## config.mk

```make
export PLATFORM = asap7
export DESIGN_NAME = punc_mem_arbiter_flat
export DESIGN_NICKNAME = d
export VERILOG_FILES = /design/src/rtl/punc_mem_arbiter_if.sv /design/src/rtl/punc_mem_arbiter.sv /design/src/flat_wrapper.sv
export SDC_FILE = /design/constraint.sdc
export NUM_CORES = 1
export LEC_CHECK = 0
export ABC_AREA = 0
export BUFFER_PORTS_ARGS = -buffer_cell BUFx2_ASAP7_75t_R
export CORE_ASPECT_RATIO = 1.2
export CORE_UTILIZATION = 39
export CORNER = BC
export CTS_CLUSTER_SIZE = 24
export DETAILED_ROUTE_END_ITERATION = 8
export PLACE_DENSITY_LB_ADDON = 0.05
export SLEW_MARGIN = 15
export SYNTH_ARGS = -nofsm -noshare
export SYNTH_HDL_FRONTEND = slang
export SYNTH_SLANG_ARGS = --single-unit
export TNS_END_PERCENT = 1
```

## constraint.sdc

```tcl
# times in ps, capacitances in fF
create_clock -name clk -period 235 [get_ports clk]
set_input_delay 47 -clock clk [delete_from_list [all_inputs] [get_ports clk]]
set_output_delay 47 -clock clk [all_outputs]
set_load 1 [all_outputs]
```

## src/rtl/punc_mem_arbiter_if.sv

```systemverilog
// Bundles the two requester ports and the memory port of punc_mem_arbiter.
// The slave modport is the arbiter side; the master modport is the requester/memory side.
interface punc_mem_arbiter_if #(
  parameter int AW = 16,
  parameter int DW = 16
);
  logic          req0_valid, req1_valid;
  logic          req0_we, req1_we;
  logic [AW-1:0] req0_addr, req1_addr;
  logic [DW-1:0] req0_wdata, req1_wdata;
  logic          req0_ready, req1_ready;
  logic          req0_rvalid, req1_rvalid;
  logic [DW-1:0] req0_rdata, req1_rdata;
  logic          mem_en;
  logic          mem_we;
  logic [AW-1:0] mem_addr;
  logic [DW-1:0] mem_wdata;
  logic [DW-1:0] mem_rdata;
  logic          busy;
  logic          owner;

  modport slave (
    input  req0_valid, req1_valid, req0_we, req1_we,
           req0_addr, req1_addr, req0_wdata, req1_wdata, mem_rdata,
    output req0_ready, req1_ready, req0_rvalid, req1_rvalid,
           req0_rdata, req1_rdata, mem_en, mem_we, mem_addr, mem_wdata,
           busy, owner
  );

  modport master (
    output req0_valid, req1_valid, req0_we, req1_we,
           req0_addr, req1_addr, req0_wdata, req1_wdata, mem_rdata,
    input  req0_ready, req1_ready, req0_rvalid, req1_rvalid,
           req0_rdata, req1_rdata, mem_en, mem_we, mem_addr, mem_wdata,
           busy, owner
  );
endinterface

```

## src/rtl/punc_mem_arbiter.sv

```systemverilog
// Two-requester arbiter/sequencer for the single PUnC memory port (one transaction in flight).
// Define PUNC_ARB_RR_EN for round-robin conflict resolution; otherwise requester 0 has fixed priority.
module punc_mem_arbiter #(
  parameter int AW = 16,
  parameter int DW = 16
) (
  input logic                clk,
  input logic                rst,
  punc_mem_arbiter_if.slave  bus
);

  typedef enum logic [1:0] {IDLE, ACCESS, RESP} state_t;

  state_t        state, state_nxt;
  logic          owner_q;
  logic          lat_we;
  logic [AW-1:0] lat_addr;
  logic [DW-1:0] lat_wdata;
  logic          any_valid;
  logic          win1;
  logic          accept;

  assign any_valid = bus.req0_valid | bus.req1_valid;
  assign accept    = !rst && (state == IDLE) && any_valid;

`ifdef PUNC_ARB_RR_EN
  logic last_grant;

  // On a conflict the requester that did not win last time goes first.
  assign win1 = bus.req1_valid && (!bus.req0_valid || !last_grant);

  always_ff @(posedge clk) begin
    if (rst)         last_grant <= 1'b1;
    else if (accept) last_grant <= win1;
  end
`else
  assign win1 = bus.req1_valid && !bus.req0_valid;
`endif

  // NOTE: state and latched request use <= so every register samples pre-edge values together.
  always_ff @(posedge clk) begin
    if (rst) begin
      state     <= IDLE;
      owner_q   <= 1'b0;
      lat_we    <= 1'b0;
      lat_addr  <= '0;
      lat_wdata <= '0;
    end else begin
      state <= state_nxt;
      if (accept) begin
        owner_q   <= win1;
        lat_we    <= win1 ? bus.req1_we    : bus.req0_we;
        lat_addr  <= win1 ? bus.req1_addr  : bus.req0_addr;
        lat_wdata <= win1 ? bus.req1_wdata : bus.req0_wdata;
      end
    end
  end

  // NOTE: next state gets a default before the case so no path can infer a latch.
  always_comb begin
    state_nxt = state;
    case (state)
      IDLE:    if (any_valid) state_nxt = ACCESS;
      ACCESS:  state_nxt = lat_we ? IDLE : RESP;
      RESP:    state_nxt = IDLE;
      default: state_nxt = IDLE;
    endcase
  end

  // Strobes are gated by rst so a reset cycle can never issue or complete anything.
  always_comb begin
    bus.req0_ready  = accept && !win1;
    bus.req1_ready  = accept && win1;
    bus.mem_en      = !rst && (state == ACCESS);
    bus.mem_we      = !rst && (state == ACCESS) && lat_we;
    bus.mem_addr    = lat_addr;
    bus.mem_wdata   = lat_wdata;
    bus.req0_rvalid = !rst && (state == RESP) && !owner_q;
    bus.req1_rvalid = !rst && (state == RESP) && owner_q;
    bus.req0_rdata  = bus.req0_rvalid ? bus.mem_rdata : '0;
    bus.req1_rdata  = bus.req1_rvalid ? bus.mem_rdata : '0;
    bus.busy        = !rst && (state != IDLE);
    bus.owner       = owner_q;
  end

endmodule
```

## src/flat_wrapper.sv

```systemverilog
// flat-port wrapper written by rule: the top's interface ports become plain ports
module punc_mem_arbiter_flat 
#(
  parameter int AW = 16,
  parameter int DW = 16
)
  (clk, rst, bus_req0_valid, bus_req1_valid, bus_req0_we, bus_req1_we, bus_req0_addr, bus_req1_addr, bus_req0_wdata, bus_req1_wdata, bus_mem_rdata, bus_req0_ready, bus_req1_ready, bus_req0_rvalid, bus_req1_rvalid, bus_req0_rdata, bus_req1_rdata, bus_mem_en, bus_mem_we, bus_mem_addr, bus_mem_wdata, bus_busy, bus_owner);
  punc_mem_arbiter_if #(.AW(AW), .DW(DW)) bus_i ();
  input logic clk;
  input logic rst;
  input wire logic [$bits(bus_i.req0_valid)-1:0] bus_req0_valid;
  input wire logic [$bits(bus_i.req1_valid)-1:0] bus_req1_valid;
  input wire logic [$bits(bus_i.req0_we)-1:0] bus_req0_we;
  input wire logic [$bits(bus_i.req1_we)-1:0] bus_req1_we;
  input wire logic [$bits(bus_i.req0_addr)-1:0] bus_req0_addr;
  input wire logic [$bits(bus_i.req1_addr)-1:0] bus_req1_addr;
  input wire logic [$bits(bus_i.req0_wdata)-1:0] bus_req0_wdata;
  input wire logic [$bits(bus_i.req1_wdata)-1:0] bus_req1_wdata;
  input wire logic [$bits(bus_i.mem_rdata)-1:0] bus_mem_rdata;
  output wire logic [$bits(bus_i.req0_ready)-1:0] bus_req0_ready;
  output wire logic [$bits(bus_i.req1_ready)-1:0] bus_req1_ready;
  output wire logic [$bits(bus_i.req0_rvalid)-1:0] bus_req0_rvalid;
  output wire logic [$bits(bus_i.req1_rvalid)-1:0] bus_req1_rvalid;
  output wire logic [$bits(bus_i.req0_rdata)-1:0] bus_req0_rdata;
  output wire logic [$bits(bus_i.req1_rdata)-1:0] bus_req1_rdata;
  output wire logic [$bits(bus_i.mem_en)-1:0] bus_mem_en;
  output wire logic [$bits(bus_i.mem_we)-1:0] bus_mem_we;
  output wire logic [$bits(bus_i.mem_addr)-1:0] bus_mem_addr;
  output wire logic [$bits(bus_i.mem_wdata)-1:0] bus_mem_wdata;
  output wire logic [$bits(bus_i.busy)-1:0] bus_busy;
  output wire logic [$bits(bus_i.owner)-1:0] bus_owner;
  assign bus_i.req0_valid = bus_req0_valid;
  assign bus_i.req1_valid = bus_req1_valid;
  assign bus_i.req0_we = bus_req0_we;
  assign bus_i.req1_we = bus_req1_we;
  assign bus_i.req0_addr = bus_req0_addr;
  assign bus_i.req1_addr = bus_req1_addr;
  assign bus_i.req0_wdata = bus_req0_wdata;
  assign bus_i.req1_wdata = bus_req1_wdata;
  assign bus_i.mem_rdata = bus_mem_rdata;
  assign bus_req0_ready = bus_i.req0_ready;
  assign bus_req1_ready = bus_i.req1_ready;
  assign bus_req0_rvalid = bus_i.req0_rvalid;
  assign bus_req1_rvalid = bus_i.req1_rvalid;
  assign bus_req0_rdata = bus_i.req0_rdata;
  assign bus_req1_rdata = bus_i.req1_rdata;
  assign bus_mem_en = bus_i.mem_en;
  assign bus_mem_we = bus_i.mem_we;
  assign bus_mem_addr = bus_i.mem_addr;
  assign bus_mem_wdata = bus_i.mem_wdata;
  assign bus_busy = bus_i.busy;
  assign bus_owner = bus_i.owner;
  punc_mem_arbiter #(.AW(AW), .DW(DW)) u_core (.clk(clk), .rst(rst), .bus(bus_i));
endmodule
```

## Word-level counts from Yosys, hierarchy flattened

Cells that the tools add are included.

- Output and inout bits: 72
- Flip-flop bits (word level): 36
- Input port bits: 86
- Logic and storage cells: 34

- Bitwise operators: 1
- Multiplexer cells: 8
- Eq/ne operators: 3
- Reductions and logical operators: 17

Operator list:

| operator | count |
|---|---|
| 16-bit two-way mux | 4 |
| 1-bit logical AND | 11 |
| 1-bit zero test | 4 |
| 2-bit two-way mux | 2 |
| 2-bit case mux with 2 select lines | 1 |
| 2-bit by 1-bit == test with 1-bit output, second input constant | 1 |
| 2-bit == test, second input constant | 1 |
| 2-bit zero test | 1 |
| 2-bit by 1-bit != test with 1-bit output, second input constant | 1 |
| 2-bit nonzero test | 1 |
| 1-bit two-way mux | 1 |
| 1-bit bitwise OR | 1 |

## Depth between registers and ports, before layout

Gate-level depths: netlist (run 1).

- Depth in word-level cells: 4
- Gate-level depth with buffers: 7
- Mapped depth without buffers: 4

## Least setup slack after synthesis (run 1)

Ideal clock, no wire load.

- Kind: input-to-output
- Start point: input port rst
- End point: output port bus_req0_rdata[10]
- Data required time: 188.0 ps
- Buffers on the path: 1
- Arrival time: 137.8 ps
- Path slack: 50.2 ps
- Stages: 4
- Cells stage by stage: INVx1 -> AND4x1 -> BUFx2 -> AND2x2

- Word-level cells in the longest chain between the ends: 4

Ends and longest elaborated chain:

| item | RTL line | source |
|---|---|---|
| start: declaration | flat_wrapper.sv:10 | `input logic rst;` |
| 1-bit zero test | punc_mem_arbiter.sv:78 | `bus.req0_rvalid = !rst && (state == RESP) && !owner_q;` |
| 1-bit logical AND (2 in a row) | punc_mem_arbiter.sv:78 |  |
| net bus_req0_rvalid | flat_wrapper.sv:22 | `output wire logic [$bits(bus_i.req0_rvalid)-1:0] bus_req0_rvalid;` |
| 16-bit two-way mux | punc_mem_arbiter.sv:80 | `bus.req0_rdata = bus.req0_rvalid ? bus.mem_rdata : '0;` |
| end: declaration | flat_wrapper.sv:24 | `output wire logic [$bits(bus_i.req0_rdata)-1:0] bus_req0_rdata;` |

The timed path passes the listed nets, and every way through them passes these cells.

## Worst setup path after layout (run 1)

- Start point: register u_core.state[1]
- End point: output port bus_req1_rdata[0]

- Word-level cells in the longest chain between the ends: 4

Ends and longest elaborated chain:

| item | RTL line | source |
|---|---|---|
| start: declaration | punc_mem_arbiter.sv:14 | `state_t state, state_nxt;` |
| start signal: assignment | punc_mem_arbiter.sv:49 | `state <= state_nxt;` |
| 2-bit == test | punc_mem_arbiter.sv:79 | `bus.req1_rvalid = !rst && (state == RESP) && owner_q;` |
| 1-bit logical AND (2 in a row) | punc_mem_arbiter.sv:79 |  |
| 16-bit two-way mux | punc_mem_arbiter.sv:81 | `bus.req1_rdata = bus.req1_rvalid ? bus.mem_rdata : '0;` |
| end: declaration | flat_wrapper.sv:25 | `output wire logic [$bits(bus_i.req1_rdata)-1:0] bus_req1_rdata;` |

Every way passes these cells.

==> results of run 1 <==
[cells by family after synthesis]
logic type / synth area share, %
AO/OA/AOI/OAI: 24.7
buffers and inverters: 13.2
flip-flops: 37.0
AND/OR/NAND/NOR: 25.0
[cell type report]
class,instances,area share [%]
Clock buffer,7,1.62
Clock inverter,1,0.176
Tap cell,68,4.80
Inverter,39,4.13
Sequential cell,36,25.4
Timing Repair Buffer,166,29.7
Multi-Input combinational cell,147,34.1
[cells in the mapped netlist]
| cell | n |
|---|---|
| BUFx6f | 5 |
| AO32x1 | 33 |
| OA21x2 | 1 |
| OR2x6 | 1 |
| NOR2x2 | 1 |
| AOI211x1 | 1 |
| DFFHQNx1 | 36 |
| AND3x1 | 36 |
| INVx1 | 39 |
| BUFx2 | 18 |
| NAND2x1 | 2 |
| AND2x2 | 35 |
| AND4x1 | 2 |
| OR2x2 | 2 |
| AO21x1 | 33 |
[metrics by stage]
stage	instance area (µm²)	utilization, %	hold slack (ps)	cells	setup slack [ps]
2_1_floorplan	28.3	-	39.5	245	50.2
3_3_place_gp	40.6	57.2	41.8	456	31.3
3_5_place_dp	40.6	57.2	41.3	456	29.7
4_1_cts	41.3	58.3	31.3	464	13.9
5_1_grt	41.3	58.3	31.8	464	7.04
6_report	41.3	58.3	32.1	464	14.4
[tightest hold or removal path, stage by stage]
cell and delay [ps]:
BUFx2 13, AOI211x1 7, OR2x2 15
[power by group through the flow]
stage               combinational (µW)  sequential [µW]  clock (µW)
global route                       172              271         152
global placement                   163              279           0
CTS                                164              270         146
finish                             162              270         143
floorplan                          101              278           0
detailed placement                 164              279           0
[how the worst max path moves through the flow]
stage	start	to	slack (ps)	depth (start not counted)
6_report	u_core.state[1]	bus_req1_rdata[0]	14	5
5_1_grt	u_core.bus.owner	bus_req1_rdata[1]	7	5
4_1_cts	u_core.state[1]	bus_req0_rdata[11]	14	5
3_5_place_dp	rst	bus_req0_rdata[11]	30	6
3_3_place_gp	rst	bus_req0_rdata[10]	31	6
2_1_floorplan	rst	bus_req0_rdata[10]	50	4
[registers in the layout (all words and copies together), names as in the netlist]
signal / cells
u_core.bus.mem_addr: 16
u_core.bus.mem_wdata: 16
u_core.bus.owner: 1
u_core.state: 2
u_core.lat_we: 1
[metal layers]
metal | part of all wire, % | wire length, µm
M2 | 36 | 278
M3 | 42 | 327
M4 | 13 | 102
M5 | 9.2 | 72
M6 | 0 | 0
M7 | 0 | 0
==> impl_metrics.yaml, run 1 <==
timing:
  rsz0062_at_grt: "no"
  hold_violations: 0
  final_max_slew_viol_count: 0
  min_period_over_period_pct: 93.9
  fmax_ghz: 4.53
  slew_headroom_pct: 79.0
  fin_worst_skew_ps: 2.54
  setup_viol: 0
  tns_ps: 0
  worst_pin_slew_ps: 67.2
  period_minus_slack_ps: 221
critical_path:
  crit_chain: "INVx1 > AND4x1 > BUFx3 > AND2x2 > BUFx2"
  cpMaxStageDelayCell: "DFFHQNx1"
  endpoint_kind: "output port"
  worstPathArrival_ps: 174
  reg2reg_slack_ps: 87
  cpPeakStageDelay_ps: 43
  critPathBufInv: 3
  worst-r2r-cell-count: 3
  crit_type: "flop to output port"
  worstSetupStartpointType: "flop"
  cp_max_fo: 17
  r2r_end: "u_core.bus.mem_addr[0]"
  crit_family: "buffers and inverters"
  r2r-start: "u_core.state[0]"
  cp.required_ps: 188
global_route:
  use_m3_pct: 15.9
  grt_pass1_wl_um: 1230
  grt_usage_pct: 8.58
  grt_overflow: 0
  use_m4_pct: 4.93
  grt_max_degree: 36
  grt_pass1_vias: 2751
  grt-busiest-layer: "M2"
  grt_util_m2_pct: 17.1
power:
  p_per_area_nw_per_um2: 13900
  swShare_pct: 27.6
  leakage_uw: 0.0255
  peakVddDrop_mv: 2.91
  p_clk_share_pct: 24.9
  p_sw_uw: 159
  power_uw: 576
  share_comb_of_total_power_pct: 28.2
  power.internal_uw: 417
  pwr-share-seq_pct: 46.9
placed_design:
  place.detailed.hpwl_um: 611
  io_buffers: 157
  gp_congestion: 0.523
clock_tree:
  clock-sinks: 36
  ctsResizeCount: 0
  cts_max_level: 2
  clkLatencyLatePin_ps: 38
  cts-buffers-inserted: 5
  ctsRootBufferMaster: "BUFx2"
  cts_tree: "built"
  holdBufCountCts: 0
  cts_setup_buffers: 0
  path_clk_slew_ps: 24
  cts_buffer_depth: 2
detailed_routing:
  dr.pass1.iters: 4
  drt-total-wl_um: 781
  drc: 0
  drt-initial-drc-count: 55
  antenna_left: 0
  vias_per_cell: 6.02
  vias: 2795
  wl_per_cell_um: 1.68
worst_hold_path:
  hold_path_class: "input pin to flop"
  worst_hold_path.num_cells: 3
  hp-start: "rst"
  min_to: "u_core.bus.owner"
finish:
  area_growth_pct: 45.8
  drive_gt1_share_pct: 54.0
  regArea_um2: 10.5
  antenna_cells: 0
  final_common_cell: "BUFx2"
  layout.nets: 481
  layout_common_cells: "BUFx2 (163), INVx1 (39), AND3x1 (36), DFFHQNx1 (36), AND2x2 (35)"
  nFillCells: 444
  multi_input_area_um2: 14.1
floorplan:
  rows: 34
  die_y_um: 11.3
  die-area_um2: 111
  die_w_um: 9.78
  io_pins: 158
  start_util_pct: 40.0
  core_um2: 70.9
logic_synthesis:
  synth_top_cell_area_share_pct: 37.0
  yosysTopAreaCell: "DFFHQNx1"
  synth_cell_types: 15
  syn_inst: 245
  syn_nets: 331
  ys_ff_latch: 36
  syn_area_um2: 28.3
  synth-seq-area-share_pct: 37.0
  syn_avg_cell_area_um2: 0.116
  yosysWarnings: 1
  synth_area_leaders: "DFFHQNx1 (37%), AO32x1 (14%), AND3x1 (11%)"
run_status:
  status: "complete, no violations"
run:
  max_cap_viol_count: 0
Note: power is estimated with default switching activity, not from simulation.
==> run 2: changes to the inputs <==
--- a/config.mk
+++ b/config.mk
@@ -13,4 +13,5 @@
 export CTS_CLUSTER_SIZE = 24
 export DETAILED_ROUTE_END_ITERATION = 8
+export GPL_TIMING_DRIVEN = 0
 export PLACE_DENSITY_LB_ADDON = 0.05
 export SLEW_MARGIN = 15
==> constraint.sdc (replaced) <==
# times in ps, capacitances in fF
create_clock -name clk -period 235 [get_ports clk]
set_input_delay 58.75 -clock clk [delete_from_list [all_inputs] [get_ports clk]]
set_output_delay 58.75 -clock clk [all_outputs]
set_load 1 [all_outputs]
==> run 2 against run 1 <==
Against the previous run: first-iteration DRC count fell by 53%; die area is the same; highest routed layer unchanged; largest cell class is now buffers; count of clock-buffer cells in the layout is the same; hold slack better by 9.6 ps; flip-flop and latch count stayed put; clock skew shrank 0.65 ps; global-route usage up 0.19 points; non-clock buffer count up 16.
==> impl_metrics.yaml, run 2 (synthesized netlist as in run 1, its figures left out) <==
detailed_routing:
  drt-initial-drc-count: 26
  drt-total-wl_um: 815
  dr.pass1.iters: 2
  wl_per_cell_um: 1.70
  m3WireLength_um: 335
  drc: 0
  vias: 2941
  antenna_left: 0
  wl_m4_um: 101
  wirelength_m2_um: 300
  vias_per_cell: 6.13
worst_hold_path:
  worst_hold_path.num_cells: 1
  hp-start: "u_core.lat_we"
  min_to: "u_core.state[1]"
  hold_path_class: "flop to flop"
finish:
  stdcell_area_um2: 43.4
  layout.nets: 497
  area_growth_pct: 53.0
  final_common_cell: "BUFx2"
  antenna_cells: 0
  layout_common_cells: "BUFx2 (164), INVx1 (37), AND3x1 (36), DFFHQNx1 (36), AND2x2 (35)"
  drive_gt1_share_pct: 56.8
floorplan:
  io_pins: 158
  core_um2: 70.9
  die_w_um: 9.78
  start_util_pct: 40.0
  die_y_um: 11.3
  die-area_um2: 111
  rows: 34
power:
  swShare_pct: 27.6
  peakVddDrop_mv: 3.04
  share_comb_of_total_power_pct: 29.9
  power.internal_uw: 428
  power_uw: 591
  p_per_area_nw_per_um2: 13600
  pwr-share-seq_pct: 45.7
  leakage_uw: 0.0277
  p_clk_share_pct: 24.4
  p_sw_uw: 163
critical_path:
  crit_top_cell: "BUFx3"
  r2r_end: "u_core.bus.mem_addr[13]"
  crit_family: "simple AND/OR/NAND/NOR gates"
  worstSetupStartpointType: "flop"
  cp.required_ps: 176
  endpoint_kind: "output port"
  cp_max_fo: 7
  crit_type: "flop to output port"
  reg2reg_slack_ps: 93
  worstPathArrival_ps: 176
  cpPeakStageDelay_ps: 45
  critPathBufInv: 3
  cpMaxStageDelayCell: "DFFHQNx1"
  crit_chain: "INVx1 > AND4x2 > BUFx3 > AND2x2 > BUFx3"
  r2r-start: "u_core.state[0]"
  worst-r2r-cell-count: 4
timing:
  fin_worst_skew_ps: 1.89
  rsz0062_at_grt: "yes"
  worst_pin_slew_ps: 39.3
  fmax_ghz: 4.26
  whs_ps: 41.7
  setup_viol: 0
  min_period_over_period_pct: 99.8
  period_minus_slack_ps: 235
  hold_violations: 0
  final_max_slew_viol_count: 0
  slew_headroom_pct: 87.7
global_route:
  grt_overflow: 0
  grt_pass1_vias: 2743
  grt_usage_pct: 8.76
  grt_max_degree: 12
  grt_pass1_wl_um: 1250
clock_tree:
  ctsRootBufferMaster: "BUFx2"
  cts_max_level: 2
  cts-buffers-inserted: 5
  clkLatencyLatePin_ps: 37
  path_clk_slew_ps: 24
  clock-sinks: 36
  cts_buffer_depth: 2
  cts_tree: "built"
placed_design:
  gp_congestion: 0.519
  place.detailed.hpwl_um: 643
  placed_area_um2: 41.7
  io_buffers: 156
run_status:
  status: "complete, no violations"
run:
  max_cap_viol_count: 0
==> run 2: cell types whose count changed in the layout (fill, tap and decap cells not counted) <==
cell	before	now
AND4x1	2	0
AND4x2	0	2
BUFx12f	0	1
BUFx2	163	164
BUFx3	8	14
BUFx4f	0	1
BUFx6f	1	8
INVx1	39	37
INVx2	0	2
==> run 2: worst max-delay path by stage <==
stage / start / depth (start not counted) / end
detailed placement: rst / 7 / bus_req0_ready
global placement: rst / 7 / bus_req0_ready
CTS: u_core.state[1] / 5 / bus_req1_rdata[8]
finish: u_core.bus.owner / 5 / bus_req1_rdata[4]
floorplan: rst / 4 / bus_req0_rdata[10]
global route: u_core.bus.owner / 5 / bus_req1_rdata[15]
==> run 2: power by group through the flow <==
stage          logic (µW)  registers [µW]  clock network, µW
2_1_floorplan         101             278                  0
3_3_place_gp          172             279                  0
3_5_place_dp          173             279                  0
4_1_cts               175             270                147
5_1_grt               186             271                153
6_report              177             270                144
==> run 2: per-layer routing <==
layer / vias to the layer above / part of all wire (%) / global-route usage, %
M4: 83 / 12 / 5.18
M7: - / 0 / 0
M2: 1452 / 37 / 17.8
M6: 0 / 0 / 0
M3: 227 / 41 / 15.8
M5: 0 / 9.6 / 4.55
M1: 1179 / - / -
==> run 2: timing repair <==
item                       in CTS  in global routing
setup buffers                   1                  1
gates cloned                    0                  1
pin swaps                       0                  2
resized for setup              11                 18
hold buffers                    0                  0
setup endpoints to repair      21                 25
==> run 2: stage by stage <==
stage | setup WS, ps | TNS [ps] | cells | util, %
after floorplan | 26.7 | 0 | 245 | -
after CTS | -3.54 | -28.9 | 478 | 60.3
after global placement | -15.1 | -247 | 469 | 58.8
after detailed placement | -14.9 | -249 | 469 | 58.8
final | 0.488 | 0 | 480 | 61.2
after global routing | -6.49 | -66.7 | 480 | 61.2
==> run 2: cell type report <==
cell class,count,area (µm²)
timing repair buffer,159,11.9
clock inverter,1,0.0729
multi-input combinational,147,14.1
sequential,36,10.5
inverter,39,1.74
clock buffer,7,0.671
buffer,23,2.42
tap,68,1.98
fill,468,27.5
==> run 3: changes to the inputs <==
Clock period 235 ps to 230 ps, I/O delays scaled along.
==> run 3 against run 2 <==
Against the previous run: non-clock buffer count is the same; utilization shrank 0.10 points; final cell count stayed put; via count shrank 1.3%; clock power is essentially flat; largest power group unchanged; hold slack hardly changed; cell area shrank 0.17%; routed wire length is 0.86% lower; worst setup slack improved by 1.7 ps; global-route usage hardly changed.
==> impl_metrics.yaml, run 3 (synthesized netlist as in run 1, its figures left out) <==
detailed_routing:
  drc: 0
  antenna_left: 0
  dr.pass1.iters: 3
  vias_per_cell: 6.05
  wl_per_cell_um: 1.68
  drt-initial-drc-count: 37
  vias: 2903
  drt-total-wl_um: 808
critical_path:
  cpPeakStageDelay_ps: 45
  worstSetupStartpointType: "flop"
  crit_type: "flop to output port"
  critPathBufInv: 3
  worstPathArrival_ps: 170
  endpoint_kind: "output port"
  crit_family: "flip-flops"
  cp_max_fo: 7
  cp.required_ps: 173
  cpMaxStageDelayCell: "DFFHQNx1"
  crit_chain: "INVx1 > AND4x2 > BUFx4f > AND2x2 > BUFx2"
floorplan:
  die_w_um: 9.78
  start_util_pct: 40.0
  core_um2: 70.9
  die-area_um2: 111
  die_y_um: 11.3
  rows: 34
  io_pins: 158
timing:
  slew_headroom_pct: 87.7
  fin_worst_skew_ps: 1.91
  period_minus_slack_ps: 228
  worst_pin_slew_ps: 39.2
  min_period_over_period_pct: 99.0
  hold_violations: 0
  fmax_ghz: 4.39
  final_max_slew_viol_count: 0
  fin_ws_ps: 2.23
  rsz0062_at_grt: "yes"
  setup_viol: 0
run:
  max_cap_viol_count: 0
finish:
  layout_common_cells: "BUFx2 (175), INVx1 (37), AND3x1 (36), DFFHQNx1 (36), AND2x2 (34)"
  antenna_cells: 0
  area_growth_pct: 52.8
  final_common_cell: "BUFx2"
  layout.nets: 497
  drive_gt1_share_pct: 56.8
  stdcell_area_um2: 43.3
  nFillCells: 467
placed_design:
  placed_area_um2: 41.7
  io_buffers: 156
  gp_congestion: 0.519
  pre_cts_slack_ps: -17.4
  place.detailed.hpwl_um: 643
clock_tree:
  path_clk_slew_ps: 24
  cts_tree: "built"
  cts_max_level: 2
  clkLatencyLatePin_ps: 37
  cts_buffer_depth: 2
  ctsRootBufferMaster: "BUFx2"
  cts-buffers-inserted: 5
  clock-sinks: 36
power:
  leakage_uw: 0.0274
  peakVddDrop_mv: 3.17
  p_per_area_nw_per_um2: 14000
global_route:
  grt_usage_pct: 8.81
  grt_max_degree: 12
  grt_pass1_vias: 2762
  grt_pass1_wl_um: 1250
  grt_overflow: 0
worst_hold_path:
  hold_path_class: "flop to flop"
run_status:
  status: "complete, no violations"
run 3: cell count changes in the layout (fill, tap and decap cells not counted):
cell    before  now
BUFx2      164  175
BUFx4f       1    2
BUFx3       14    2
AND2x4       0    1
AND2x2      35   34
run 3: worst register-to-register path: cells and delay by family, from the launching register on:
kind | cells | stage delay [ps]
AOI/OAI and AO/OA | 2 | 39
buffers and inverters | 3 | 41
DFF | 1 | 41
and+or+nand+nor | 1 | 18
run 3: path summary, 6_finish.rpt:
check / startpoint / endpoint / slack [ps] / depth (start not counted)
max: u_core.bus.owner / bus_req1_rdata[3] / 2 / 5
min: u_core.lat_we / u_core.state[1] / 42 / 1
max reg2reg: u_core.state[0] / u_core.bus.mem_addr[1] / 84 / 6
min reg2reg: u_core.lat_we / u_core.state[1] / 42 / 1
run 3: area by class of cell:
cell class	count	area, µm²	share of cell area, %
sequential	36	10.5	24.2
buffer	23	2.45	5.66
tap	68	1.98	4.58
clock inverter	1	0.0729	0.168
clock buffer	7	0.671	1.55
timing repair buffer	159	11.7	27.0
inverter	39	1.74	4.01
multi-input combinational	147	14.2	32.8
run 3: power by group:
part | internal [µW] | leakage, µW | switching (µW)
combinational | 104 | 0.0211 | 78.9
clock | 66.6 | 0.000538 | 80.8
sequential | 268 | 0.00583 | 7.23
total | 438 | 0.0274 | 167
run 3: metrics by stage:
stage | TNS (ps) | hold WS, ps | power, µW | util, % | std cells
after global routing | -118 | 41.0 | 625 | 61.1 | 480
after detailed placement | -300 | 41.4 | 462 | 58.8 | 469
after CTS | 0 | 42.1 | 606 | 60.6 | 480
after floorplan | 0 | 39.5 | 388 | - | 245
after global placement | -298 | 40.0 | 461 | 58.8 | 469
final | 0 | 41.7 | 605 | 61.1 | 480
run 3: what timing repair did:
action,CTS,global route
pin swaps,1,2
gates resized for setup,11,9
hold buffers,0,0
endpoints found under the setup margin,21,33
setup buffers,3,0
run 3: metal layers:
metal | wire (µm) | GRT usage (%) | vias up
M6 | 0 | 0 | 0
M1 | - | - | 1179
M5 | 80 | 4.59 | 0
M3 | 332 | 16.0 | 224
M4 | 103 | 5.14 | 83
M7 | 0 | 0 | -
M2 | 292 | 17.9 | 1417
